===== config.mk =====
export PLATFORM = ihp-sg13g2
export DESIGN_NAME = ws_sram_writer
export DESIGN_NICKNAME = d
export VERILOG_FILES = /design/src/rtl/ws_sram_writer.sv
export SDC_FILE = /design/constraint.sdc
export NUM_CORES = 1
export LEC_CHECK = 0
export ABC_AREA = 0
export BUFFER_PORTS_ARGS = -buffer_cell sg13g2_buf_2
export CAP_MARGIN = 20
export CORE_MARGIN = 20
export CORE_UTILIZATION = 63
export CTS_BUF_LIST = sg13g2_buf_4
export CTS_CLUSTER_SIZE = 4
export DETAILED_ROUTE_END_ITERATION = 7
export GPL_ROUTABILITY_DRIVEN = 0
export PLACE_DENSITY = 0.95
export SLEW_MARGIN = 20
export SYNTH_ARGS = -nofsm -noshare
export SYNTH_HDL_FRONTEND = slang
export SYNTH_SLANG_ARGS = --single-unit

===== constraint.sdc =====
create_clock -name CLOCK_50_I -period 3 [get_ports CLOCK_50_I]
set_clock_uncertainty 0.1 [all_clocks]
set_input_delay 0.15 -clock CLOCK_50_I [delete_from_list [all_inputs] [get_ports CLOCK_50_I]]
set_output_delay 0.15 -clock CLOCK_50_I [all_outputs]
set_load 0.005 [all_outputs]

===== src/rtl/ws_sram_writer.sv =====
// ws_sram_writer
//   Write-back stage for one 8x8 IDCT block. Reads the 64 signed S values
//   from DPRAM0, clips each to 8 bits and writes 32 packed words
//   {even pixel, odd pixel} into the block's place in the output frame
//   in SRAM. The block position (plane, block row RB, block column CB) is
//   tracked internally and advances after every completed block:
//   Y (40x30 blocks) -> U (20x30) -> V (20x30) -> Y of the next frame.
//
// Handshake: WS_start is a request sampled only in S_WS_IDLE. WS_done is
//   a one-cycle completion pulse. There is no back-pressure: once started,
//   a block runs to completion in 67 cycles unless Resetn aborts it.
//
// Ports
//   CLOCK_50_I       system clock
//   Resetn           asynchronous active-low reset
//   WS_start         start one block (IDLE only)
//   WS_done          one-cycle pulse, block fully written
//   WS_read_address  DPRAM0 read address (combinational, DP_BASE+SC)
//   WS_read_data     DPRAM0 read data, valid one cycle after the address
//   SRAM_address     registered SRAM word address
//   SRAM_write_data  registered {clip(S[2j]), clip(S[2j+1])}
//   SRAM_we_n        registered active-low write enable
//   WS_clip_count    (only with WS_CLIP_CNT_EN) saturating count of
//                    S values that were altered by clipping
//
// Build option: define WS_CLIP_CNT_EN to add the clip counter.
module ws_sram_writer #(
  parameter logic [17:0] Y_BASE  = 18'd0,
  parameter logic [17:0] U_BASE  = 18'd38400,
  parameter logic [17:0] V_BASE  = 18'd57600,
  parameter logic [6:0]  DP_BASE = 7'd0
) (
  input  logic        CLOCK_50_I,
  input  logic        Resetn,
  input  logic        WS_start,
  output logic        WS_done,
  output logic [6:0]  WS_read_address,
  input  logic [31:0] WS_read_data,
`ifdef WS_CLIP_CNT_EN
  output logic [15:0] WS_clip_count,
`endif
  output logic [17:0] SRAM_address,
  output logic [15:0] SRAM_write_data,
  output logic        SRAM_we_n
);

  typedef enum logic [2:0] {
    S_WS_IDLE, S_WS_RD_EVEN, S_WS_RD_ODD, S_WS_LO, S_WS_DONE
  } ws_state_t;

  localparam logic [1:0] PL_Y = 2'd0;
  localparam logic [1:0] PL_U = 2'd1;
  localparam logic [1:0] PL_V = 2'd2;

  ws_state_t   state, state_n;
  logic [5:0]  sc;          // sample counter, index of S being addressed
  logic [7:0]  even_pix;    // clipped even sample of the pair in flight
  logic [4:0]  pair_idx;    // j of the pair in flight
  logic        pend;        // a pair's odd sample arrives this cycle
  logic [1:0]  plane;
  logic [4:0]  rb;
  logic [5:0]  cb;
  logic [5:0]  c_end;

  logic [7:0]  cur_pix;
  logic        cur_clipped;
  logic        wr_issue;
  logic [17:0] plane_base;
  logic [17:0] row18;
  logic [17:0] row_off;
  logic [17:0] wr_addr;

  logic        we_n_n, done_n;
  logic [17:0] addr_n;
  logic [15:0] data_n;

  function automatic logic [7:0] clip8(input logic [31:0] s);
    if (s[31])           return 8'h00;
    else if (|s[30:8])   return 8'hFF;
    else                 return s[7:0];
  endfunction

  assign WS_read_address = DP_BASE + {1'b0, sc};
  assign c_end           = (plane == PL_Y) ? 6'd39 : 6'd19;

  // Datapath: clip the sample on the read bus and form the write address.
  always_comb begin
    cur_pix     = clip8(WS_read_data);
    // Any clip alters the value: negatives become 0, >255 become 255.
    cur_clipped = WS_read_data[31] | (|WS_read_data[30:8]);
    wr_issue    = ((state == S_WS_RD_EVEN) && pend) || (state == S_WS_LO);
    case (plane)
      PL_U:    plane_base = U_BASE;
      PL_V:    plane_base = V_BASE;
      default: plane_base = Y_BASE;
    endcase
    // Frame row = RB*8 + pair row; row width is 160 words (Y) or 80 (U/V).
    row18 = {10'd0, rb, pair_idx[4:2]};
    if (plane == PL_Y) row_off = (row18 << 7) + (row18 << 5);
    else               row_off = (row18 << 6) + (row18 << 4);
    wr_addr = plane_base + row_off + {10'd0, cb, pair_idx[1:0]};
  end

  // FSM: state register
  always_ff @(posedge CLOCK_50_I or negedge Resetn) begin
    if (!Resetn) state <= S_WS_IDLE;
    else         state <= state_n;
  end

  // FSM: next state
  always_comb begin
    state_n = state;
    case (state)
      S_WS_IDLE:    if (WS_start) state_n = S_WS_RD_EVEN;
      S_WS_RD_EVEN: state_n = S_WS_RD_ODD;
      S_WS_RD_ODD:  state_n = (sc == 6'd63) ? S_WS_LO : S_WS_RD_EVEN;
      S_WS_LO:      state_n = S_WS_DONE;
      S_WS_DONE:    state_n = S_WS_IDLE;
      default:      state_n = S_WS_IDLE;
    endcase
  end

  // FSM: next values of the registered outputs. A write strobe lasts one
  // cycle because we_n returns to 1 unless a write is issued again.
  always_comb begin
    we_n_n = 1'b1;
    done_n = 1'b0;
    addr_n = SRAM_address;
    data_n = SRAM_write_data;
    if (wr_issue) begin
      we_n_n = 1'b0;
      addr_n = wr_addr;
      data_n = {even_pix, cur_pix};
    end
    if (state == S_WS_DONE) done_n = 1'b1;
  end

  always_ff @(posedge CLOCK_50_I or negedge Resetn) begin
    if (!Resetn) begin
      SRAM_we_n       <= 1'b1;
      WS_done         <= 1'b0;
      SRAM_address    <= 18'd0;
      SRAM_write_data <= 16'd0;
    end else begin
      SRAM_we_n       <= we_n_n;
      WS_done         <= done_n;
      SRAM_address    <= addr_n;
      SRAM_write_data <= data_n;
    end
  end

  // Sample sequencing and block position tracking.
  always_ff @(posedge CLOCK_50_I or negedge Resetn) begin
    if (!Resetn) begin
      sc       <= 6'd0;
      even_pix <= 8'd0;
      pair_idx <= 5'd0;
      pend     <= 1'b0;
      plane    <= PL_Y;
      rb       <= 5'd0;
      cb       <= 6'd0;
    end else begin
      case (state)
        S_WS_IDLE: begin
          pend <= 1'b0;
          if (WS_start) sc <= 6'd0;
        end
        S_WS_RD_EVEN: begin
          sc   <= sc + 6'd1;
          pend <= 1'b0;
        end
        S_WS_RD_ODD: begin
          sc       <= sc + 6'd1;
          even_pix <= cur_pix;
          pair_idx <= sc[5:1];
          pend     <= 1'b1;
        end
        S_WS_LO: pend <= 1'b0;
        S_WS_DONE: begin
          if (cb == c_end) begin
            cb <= 6'd0;
            if (rb == 5'd29) begin
              rb <= 5'd0;
              case (plane)
                PL_Y:    plane <= PL_U;
                PL_U:    plane <= PL_V;
                default: plane <= PL_Y;
              endcase
            end else begin
              rb <= rb + 5'd1;
            end
          end else begin
            cb <= cb + 6'd1;
          end
        end
        default: pend <= 1'b0;
      endcase
    end
  end

`ifdef WS_CLIP_CNT_EN
  // A sample is taken on the bus in RD_ODD (even) and when a write is
  // issued (odd); at most one per cycle.
  logic sample_valid;
  assign sample_valid = (state == S_WS_RD_ODD) || wr_issue;

  always_ff @(posedge CLOCK_50_I or negedge Resetn) begin
    if (!Resetn)
      WS_clip_count <= 16'd0;
    else if (sample_valid && cur_clipped && (WS_clip_count != 16'hFFFF))
      WS_clip_count <= WS_clip_count + 16'd1;
  end
`else
  logic unused_clip;
  assign unused_clip = cur_clipped;
`endif

endmodule

Word level (Yosys, flattened, before mapping)
Cells that the tools add are included.

Equality and inequality tests: 10. Muxes and demuxes: 16. $add $sub $neg: 7. Reduce and logical (&&, ||, !) cells: 10.

Operator list (count): $pmux 16 s2 (1); $reduce_or 23->1 (1); $add 18x18->18 (1); $add 18x8->18 (1); $mux 6 (3); $add 15x13->16 (1); $mux 16 (1); $mux 8 (2); $add 14x12->15 (1); $add 6x1->6 const B (2); $pmux 3 s4 (1); $pmux 6 s2 (1); $eq 3x2->1 const B (2); $eq 6x6->1 (1); $eq 6x6->1 const B (1); $add 5x1->5 const B (1); $eq 5x5->1 const B (1); $mux 5 (1); $pmux 2 s2 (1); $reduce_and 2->1 (2); $eq 3x1->1 const B (1); $eq 3x3->1 const B (1); $logic_not 3->1 (1); $mux 3 (1); other kinds (12) (13).

Bits of input ports: 35. Register bits: 72. Output and inout bits: 43.

Depth between registers and ports, before layout
Gate-level depths: netlist of run 1.

Word-level depth: 4. Mapped depth: 14. Mapped depth without buffers: 10.

Worst setup path before layout of run 1
Ideal clock, no wire load.

Path type: register -> register. Start point: register pair_idx[4]. End point: register SRAM_address[15]. Stages on the path, launching flop included: 13. Slack: 1074 ps. Setup time: 123 ps. Data required time: 2777 ps. Data arrival time: 1703 ps. Buffers on the path: 2. Path through: dfrbpq_1 -> buf_8 -> inv_1 -> a221oi_1 -> a21oi_2 -> xor2_1 -> a221oi_1 -> nor2_2 -> and3_1 -> buf_2 -> and3_1 -> o21ai_1 -> a21oi_1.

Longest elaborated chain between the ends: 4.

RTL lines: start, declared (RTL line 58) `logic [4:0] pair_idx;`; start signal, assigned (RTL line 175) `pair_idx <= sc[5:1];`; $add 15x13->16 or $add 14x12->15 (tied branches) (RTL line 99, 100); $mux 16 * (RTL line 99) `if (plane == PL_Y) row_off = (row18 << 7) + (row18 << 5);`; $add 18x18->18 * (RTL line 101) `wr_addr = plane_base + row_off + {10'd0, cb, pair_idx[1:0]};`; $add 18x8->18 * (RTL line 101); end signal, assigned (RTL line 147) `SRAM_address <= addr_n;`; end, declared (RTL line 42) `output logic [17:0] SRAM_address,`.

Every way passes the cells marked *; elsewhere a longest branch is shown, timed or not. A chain may end at the register's enable or synchronous reset.

Worst setup path after layout of run 1
Start point: register pair_idx[4]. End point: register SRAM_address[14].

Same word-level chain as after synthesis.

==> results.cfg, run 1 <==
[run_status]
status = complete, but fails checks
violations = fanout limit

[critical_path]
critPathBufInv = 2
path_delay_family = compound AO/OA/AOI/OAI gates
cpMostUsedCell = a221oi_1
crit_path_max_incr_delay_ns = 0.31
r2r_start = pair_idx[4]$_DFFE_PN0P_
end_kind = flop
crit_required_ns = 3.05
rrSetupSlack_ns = 0.51
start_kind = flop
critPathArrivalTime_ns = 2.54
r2r_cells = 12
critPathMaxFanout = 8
crit_type = reg2reg
critPathSlowestCell = a221oi_1
r2r_end = SRAM_address[14]$_DFFE_PN0P_
crit_chain = buf_1 > o21ai_1 > a221oi_1 > a21oi_2 > xor2_1 > a221oi_1 > nor2_2 > buf_1 > nand3_1 > a22oi_1 > a221oi_1 > a221oi_1

[synth]
ys_seq_area_share_pct = 45.46
synth_top_area_share_pct = 45.46
synth_warnings = 1
synth_area_um2 = 7651
avgSynthCellArea_um2 = 15.97
synth_area_leaders = dfrbpq_1, mux2_1, a21oi_1
synth.most_common_cell = dfrbpq_1
synth-seq-cells = 71
synth_common_cells = dfrbpq_1, a21oi_1, nor2_1
synth.distinct_cells = 33
synth_cells = 479
ys.flop_type = dfrbpq_1
netlist.top_cell.by_area = dfrbpq_1

[sta]
setup_viol = 0
period_share_pct = 82.92
drv_fanout = 1
clock.fmax_mhz = 402.0
rsz0062_at_grt = no
worstMarginPinSlew_ns = 0.3822
worst_slew_margin_rel_pct = 84.76
hold_viol = 0
finalCriticalPeriod_ns = 2.488
tns_ns = 0
slew_viol_final = 0

[finish]
multiInputGateArea_um2 = 3636
fill_cells = 466
fin_cells = 584
final_cell_area_um2 = 8593
area.sequential_um2 = 3478
antenna_cells = 0
drive_above_1_share_pct = 16.95
finalNetCount = 612
syn2layout_area_growth_pct = 12.31

[pwr]
p_sw_uw = 757.3
switching_share_pct = 23.99
p_leak_nw = 251.4
power_density_nw_per_um2 = 367.4
p_comb_share_pct = 25.2
clkPwrFrac_pct = 14.3
ir_drop_uv = 3543
power.internal_mw = 2.399
seq_power_share_pct = 60.5

[die]
dieArea_um2 = 22560
io-pin-count = 78
die_h_um = 150.2
tapCellCount = 0
start_util_pct = 65.77
die_x_um = 150.2
core_area_um2 = 11630
rows = 28

[cts]
postCtsSetupRepairBufs = 0
clk_pin_slew_ns = 0.05
cts-buffers-inserted = 17
cts_resized = 0
htree_levels = 4
insertion_delay_ns = 0.29
clock_sinks = 71
root_buffer = buf_4
cts_tree = built
clk_path_buf_depth = 2

[drt]
dr.pass1.iters = 4
first_iter_violations = 431
wirelength_um = 17000
routedWlPerCell_um = 29.11
vias = 4080
drc = 0
vias_per_cell = 6.986
ant_nets = 0

[global_route]
use_metal4_pct = 0.4986
antenna_found_initial = 0
grt_max_degree = 17
grt.busiest_layer = Metal2
grtUsageTotal_pct = 10.33
gr-usage-metal3_pct = 13.79
grt_use_metal2_pct = 28.96
first_global_vias = 3797
grt_pass1_wl_um = 26090
globalRouteOverflowTotal = 0

[job]
cap_violations = 0

[place]
numPortBuffers = 75
place_area_um2 = 8265
dp.cells = 556
hpwl_um = 12990

[min_path]
hp-class = in2reg
hp-start = WS_read_data[2]
min_path_cells = 4
whs_endpoint = SRAM_write_data[2]$_DFFE_PN0P_
## registers in the layout (all words and copies together), names as in the netlist
signal and cells:
pair_idx 5, SRAM_we_n 1, cb 6, state 3, sc 6, pend 1
SRAM_address 17, WS_done 1, SRAM_write_data 16, rb 5, even_pix 8, plane 2
## final cells by class
type | count | area share [%]
tie | 2 | 0.1689
multi-input combinational | 339 | 42.31
timing repair buffer | 117 | 11.70
clock inverter | 9 | 0.5701
clock buffer | 17 | 2.872
sequential | 71 | 40.48
inverter | 29 | 1.900
## worst reg2reg max path, stage by stage (launching register included)
cell	delay, ns
dfrbpq_1	0.20
buf_1	0.16
o21ai_1	0.12
a221oi_1	0.31
a21oi_2	0.08
xor2_1	0.31
a221oi_1	0.29
nor2_2	0.11
buf_1	0.17
nand3_1	0.14
a22oi_1	0.12
a221oi_1	0.10
a221oi_1	0.16
## metal layers
metal   wire [µm]  vias to the layer above
Metal2       8914                     1906
Metal1          -                     1906
Metal5         17                        -
Metal4       1341                        4
Metal3       6729                      264
## metrics by stage
step	power, mW	hold WS, ns	utilization, %	worst slack, ns
floorplan	2.344	0.1470	-	1.074
global placement	2.627	0.1825	71.04	0.8250
detailed placement	2.708	0.1858	71.04	0.6158
CTS	3.161	0.05126	73.86	0.5826
global route	3.293	0.04451	73.86	0.3513
finish	3.157	0.06346	73.86	0.5123
## repair_timing
item,4_1_cts,5_1_grt
hold endpoints to repair,4,0
hold buffers,2,0
endpoints found under the setup margin,0,0
## how the worst max path moves through the flow
| stage | from | to | depth (start not counted) | slack (ns) |
|---|---|---|---|---|
| floorplan | pair_idx[4]$_DFFE_PN0P_ | SRAM_address[15]$_DFFE_PN0P_ | 12 | 1.07 |
| global placement | pair_idx[2]$_DFFE_PN0P_ | SRAM_address[14]$_DFFE_PN0P_ | 12 | 0.83 |
| detailed placement | pair_idx[4]$_DFFE_PN0P_ | SRAM_address[14]$_DFFE_PN0P_ | 12 | 0.62 |
| CTS | pair_idx[4]$_DFFE_PN0P_ | SRAM_address[14]$_DFFE_PN0P_ | 12 | 0.58 |
| global route | pair_idx[4]$_DFFE_PN0P_ | SRAM_address[14]$_DFFE_PN0P_ | 12 | 0.35 |
| finish | pair_idx[4]$_DFFE_PN0P_ | SRAM_address[14]$_DFFE_PN0P_ | 12 | 0.51 |
## power groups by stage
| stage | Combinational [mW] | Sequential, mW | Clock (mW) |
|---|---|---|---|
| 3_5_place_dp | 0.785 | 1.92 | 0 |
| 2_1_floorplan | 0.476 | 1.87 | 0 |
| 3_3_place_gp | 0.730 | 1.90 | 0 |
| 5_1_grt | 0.869 | 1.94 | 0.487 |
| 6_report | 0.795 | 1.91 | 0.452 |
| 4_1_cts | 0.800 | 1.91 | 0.450 |
## cells in the final DEF, fill, tap and decap left out, drive strengths merged, types with 10 or more instances in the layout
cell    instances
nand2          32
mux2           37
nand3          19
buf           132
xor2           10
a21oi          46
a221oi         10
nor3           16
xnor2          17
a21o           10
inv            38
o21ai          28
dfrbpq         71
and2           14
nor2           41
## cells by family after synthesis
family	count (synthesis)	share of synthesized area, %
simple gates	172	19.94
compound gates	103	13.68
flops	71	45.46
buf+inv	68	6.925
mux	37	8.774
xor+xnor	27	5.122
other cells	1	0.09486
Power figures use the tool's default switching activity.
==> inputs of run 2 (changes only) <==
Settings changed: CORE_UTILIZATION 63 to 58, PLACE_DENSITY 0.95 to 0.93.
Clock period 3 ns to 2.3 ns, I/O delays scaled along.
==> run 2 against run 1 <==
Compared with the run above: the run still ends with fanout limit unresolved; wire length is 3.6% lower; worst setup slack worse by 0.43 ns; clock-buffer cell count is the same.
==> results.cfg, run 2 (synthesis gave the netlist of run 1 again) <==
[run_status]
violations = fanout limit
status = complete, but fails checks

[die]
start_util_pct = 61.10
die_x_um = 154.9
die_h_um = 154.9
tapCellCount = 0
rows = 29
dieArea_um2 = 23980
io-pin-count = 78
core_area_um2 = 12520

[cts]
root_buffer = buf_4
cts-buffers-inserted = 17
insertion_delay_ns = 0.28
cts_tree = built
clk_pin_slew_ns = 0.05
clock_sinks = 71
htree_levels = 4
clk_path_buf_depth = 2

[sta]
setup_viol = 0
worstMarginPinSlew_ns = 0.3420
slew_viol_final = 0
finalWorstSetupSlack_ns = 0.07776
finalCriticalPeriod_ns = 2.222
hold_viol = 0
tns_ns = 0
clock.fmax_mhz = 450.0
period_share_pct = 96.62
drv_fanout = 1
worst_slew_margin_rel_pct = 86.36

[min_path]
hp-class = in2reg
min_path_cells = 4
hp-start = WS_read_data[2]
whs_endpoint = even_pix[2]$_DFFE_PN0P_

[finish]
largestRegisters = SRAM_address: 17 flops, SRAM_write_data: 16 flops, even_pix: 8 flops
final_common_cell = buf_2
fin_cells = 599
layout_common_cells = buf_2, dfrbpq_1, buf_1
drive_above_1_share_pct = 17.20
final_cell_area_um2 = 8716
finalNetCount = 627
regMostFlops = SRAM_address
largest_reg_flops = 17
antenna_cells = 0
syn2layout_area_growth_pct = 13.92

[job]
cap_violations = 0

[critical_path]
critPathMaxFanout = 8
r2r_start = pair_idx[4]$_DFFE_PN0P_
r2r_cells = 12
end_kind = flop
critPathArrivalTime_ns = 2.29
crit_type = reg2reg
start_kind = flop
r2r_end = SRAM_address[15]$_DFFE_PN0P_
crit_required_ns = 2.37
timing.critical_path.from = pair_idx[4]$_DFFE_PN0P_
rrSetupSlack_ns = 0.08

[global_route]
first_global_vias = 3796
grtUsageTotal_pct = 9.254
grt_max_degree = 17
globalRouteOverflowTotal = 0
grt_pass1_wl_um = 25380
antenna_found_initial = 0

[drt]
wl_metal3_um = 6115
dr.pass1.iters = 5
vias = 4044
dr_wl_metal4_um = 1204
first_iter_violations = 370
metal2Wirelength_um = 9022
ant_nets = 0
wirelength_um = 16390
drc = 0
vias_per_cell = 6.751
routedWlPerCell_um = 27.35

[pwr]
power_density_nw_per_um2 = 469.0
p_leak_nw = 297.8
ir_drop_uv = 7943

[place]
hpwl_um = 12580
place_area_um2 = 8337
dp.cells = 566
post-place-ws_ns = 0.1565
numPortBuffers = 75
[run 2: how the worst max path moves through the flow]
stage | end | slack (ns) | cells after the start
after global placement | SRAM_address[14]$_DFFE_PN0P_ | 0.29 | 11
after global routing | SRAM_address[15]$_DFFE_PN0P_ | -0.01 | 12
final | SRAM_address[15]$_DFFE_PN0P_ | 0.08 | 12
after CTS | SRAM_address[14]$_DFFE_PN0P_ | 0.12 | 11
after floorplan | SRAM_address[15]$_DFFE_PN0P_ | 0.37 | 12
after detailed placement | SRAM_address[15]$_DFFE_PN0P_ | 0.16 | 11
[run 2: repair_timing]
item                                   CTS  global route
setup buffers                            0             5
setup endpoints to repair                0             4
endpoints found under the hold margin    6             0
hold buffers                             2             0
gates resized for setup                  0             3
[run 2: routing by layer]
layer | GRT usage [%] | share of wire (%) | up-vias
Metal1 | - | - | 1944
Metal2 | 26.11 | 55 | 1897
Metal3 | 12.04 | 37 | 197
Metal4 | 0.7301 | 7.3 | 6
Metal5 | 0 | 0.26 | -
[run 2: layout make-up]
cell class                      count  area [µm²]
Fill cell                         552        3807
Tie cell                            2       14.52
Inverter                           29       163.3
Sequential cell                    71        3478
Timing Repair Buffer              132        1118
Clock buffer                       17       246.8
Clock inverter                      9       48.99
Multi-Input combinational cell    339        3647
[run 2: worst max-delay path, stage by stage (launching register included)]
cell	delay, ns
dfrbpq_1	0.20
buf_1	0.16
xnor2_1	0.20
a21o_1	0.16
nand4_1	0.20
a221oi_1	0.23
nand3b_1	0.14
nand3_1	0.13
buf_1	0.14
and3_1	0.14
and3_1	0.11
o21ai_1	0.10
a21oi_1	0.08
[run 2: where the power goes]
part	switching, mW	internal, mW	total (mW)
clock network	0.294	0.281	0.575
registers	0.194	2.29	2.49
logic	0.462	0.565	1.03
[run 2: stage by stage]
stage	utilization (%)	hold slack, ns	total power, mW
global route	69.60	0.02452	4.268
detailed placement	66.57	0.1859	3.519
global placement	66.57	0.1779	3.430
floorplan	-	0.1120	3.057
finish	69.60	0.04600	4.088
CTS	69.20	0.02719	4.101
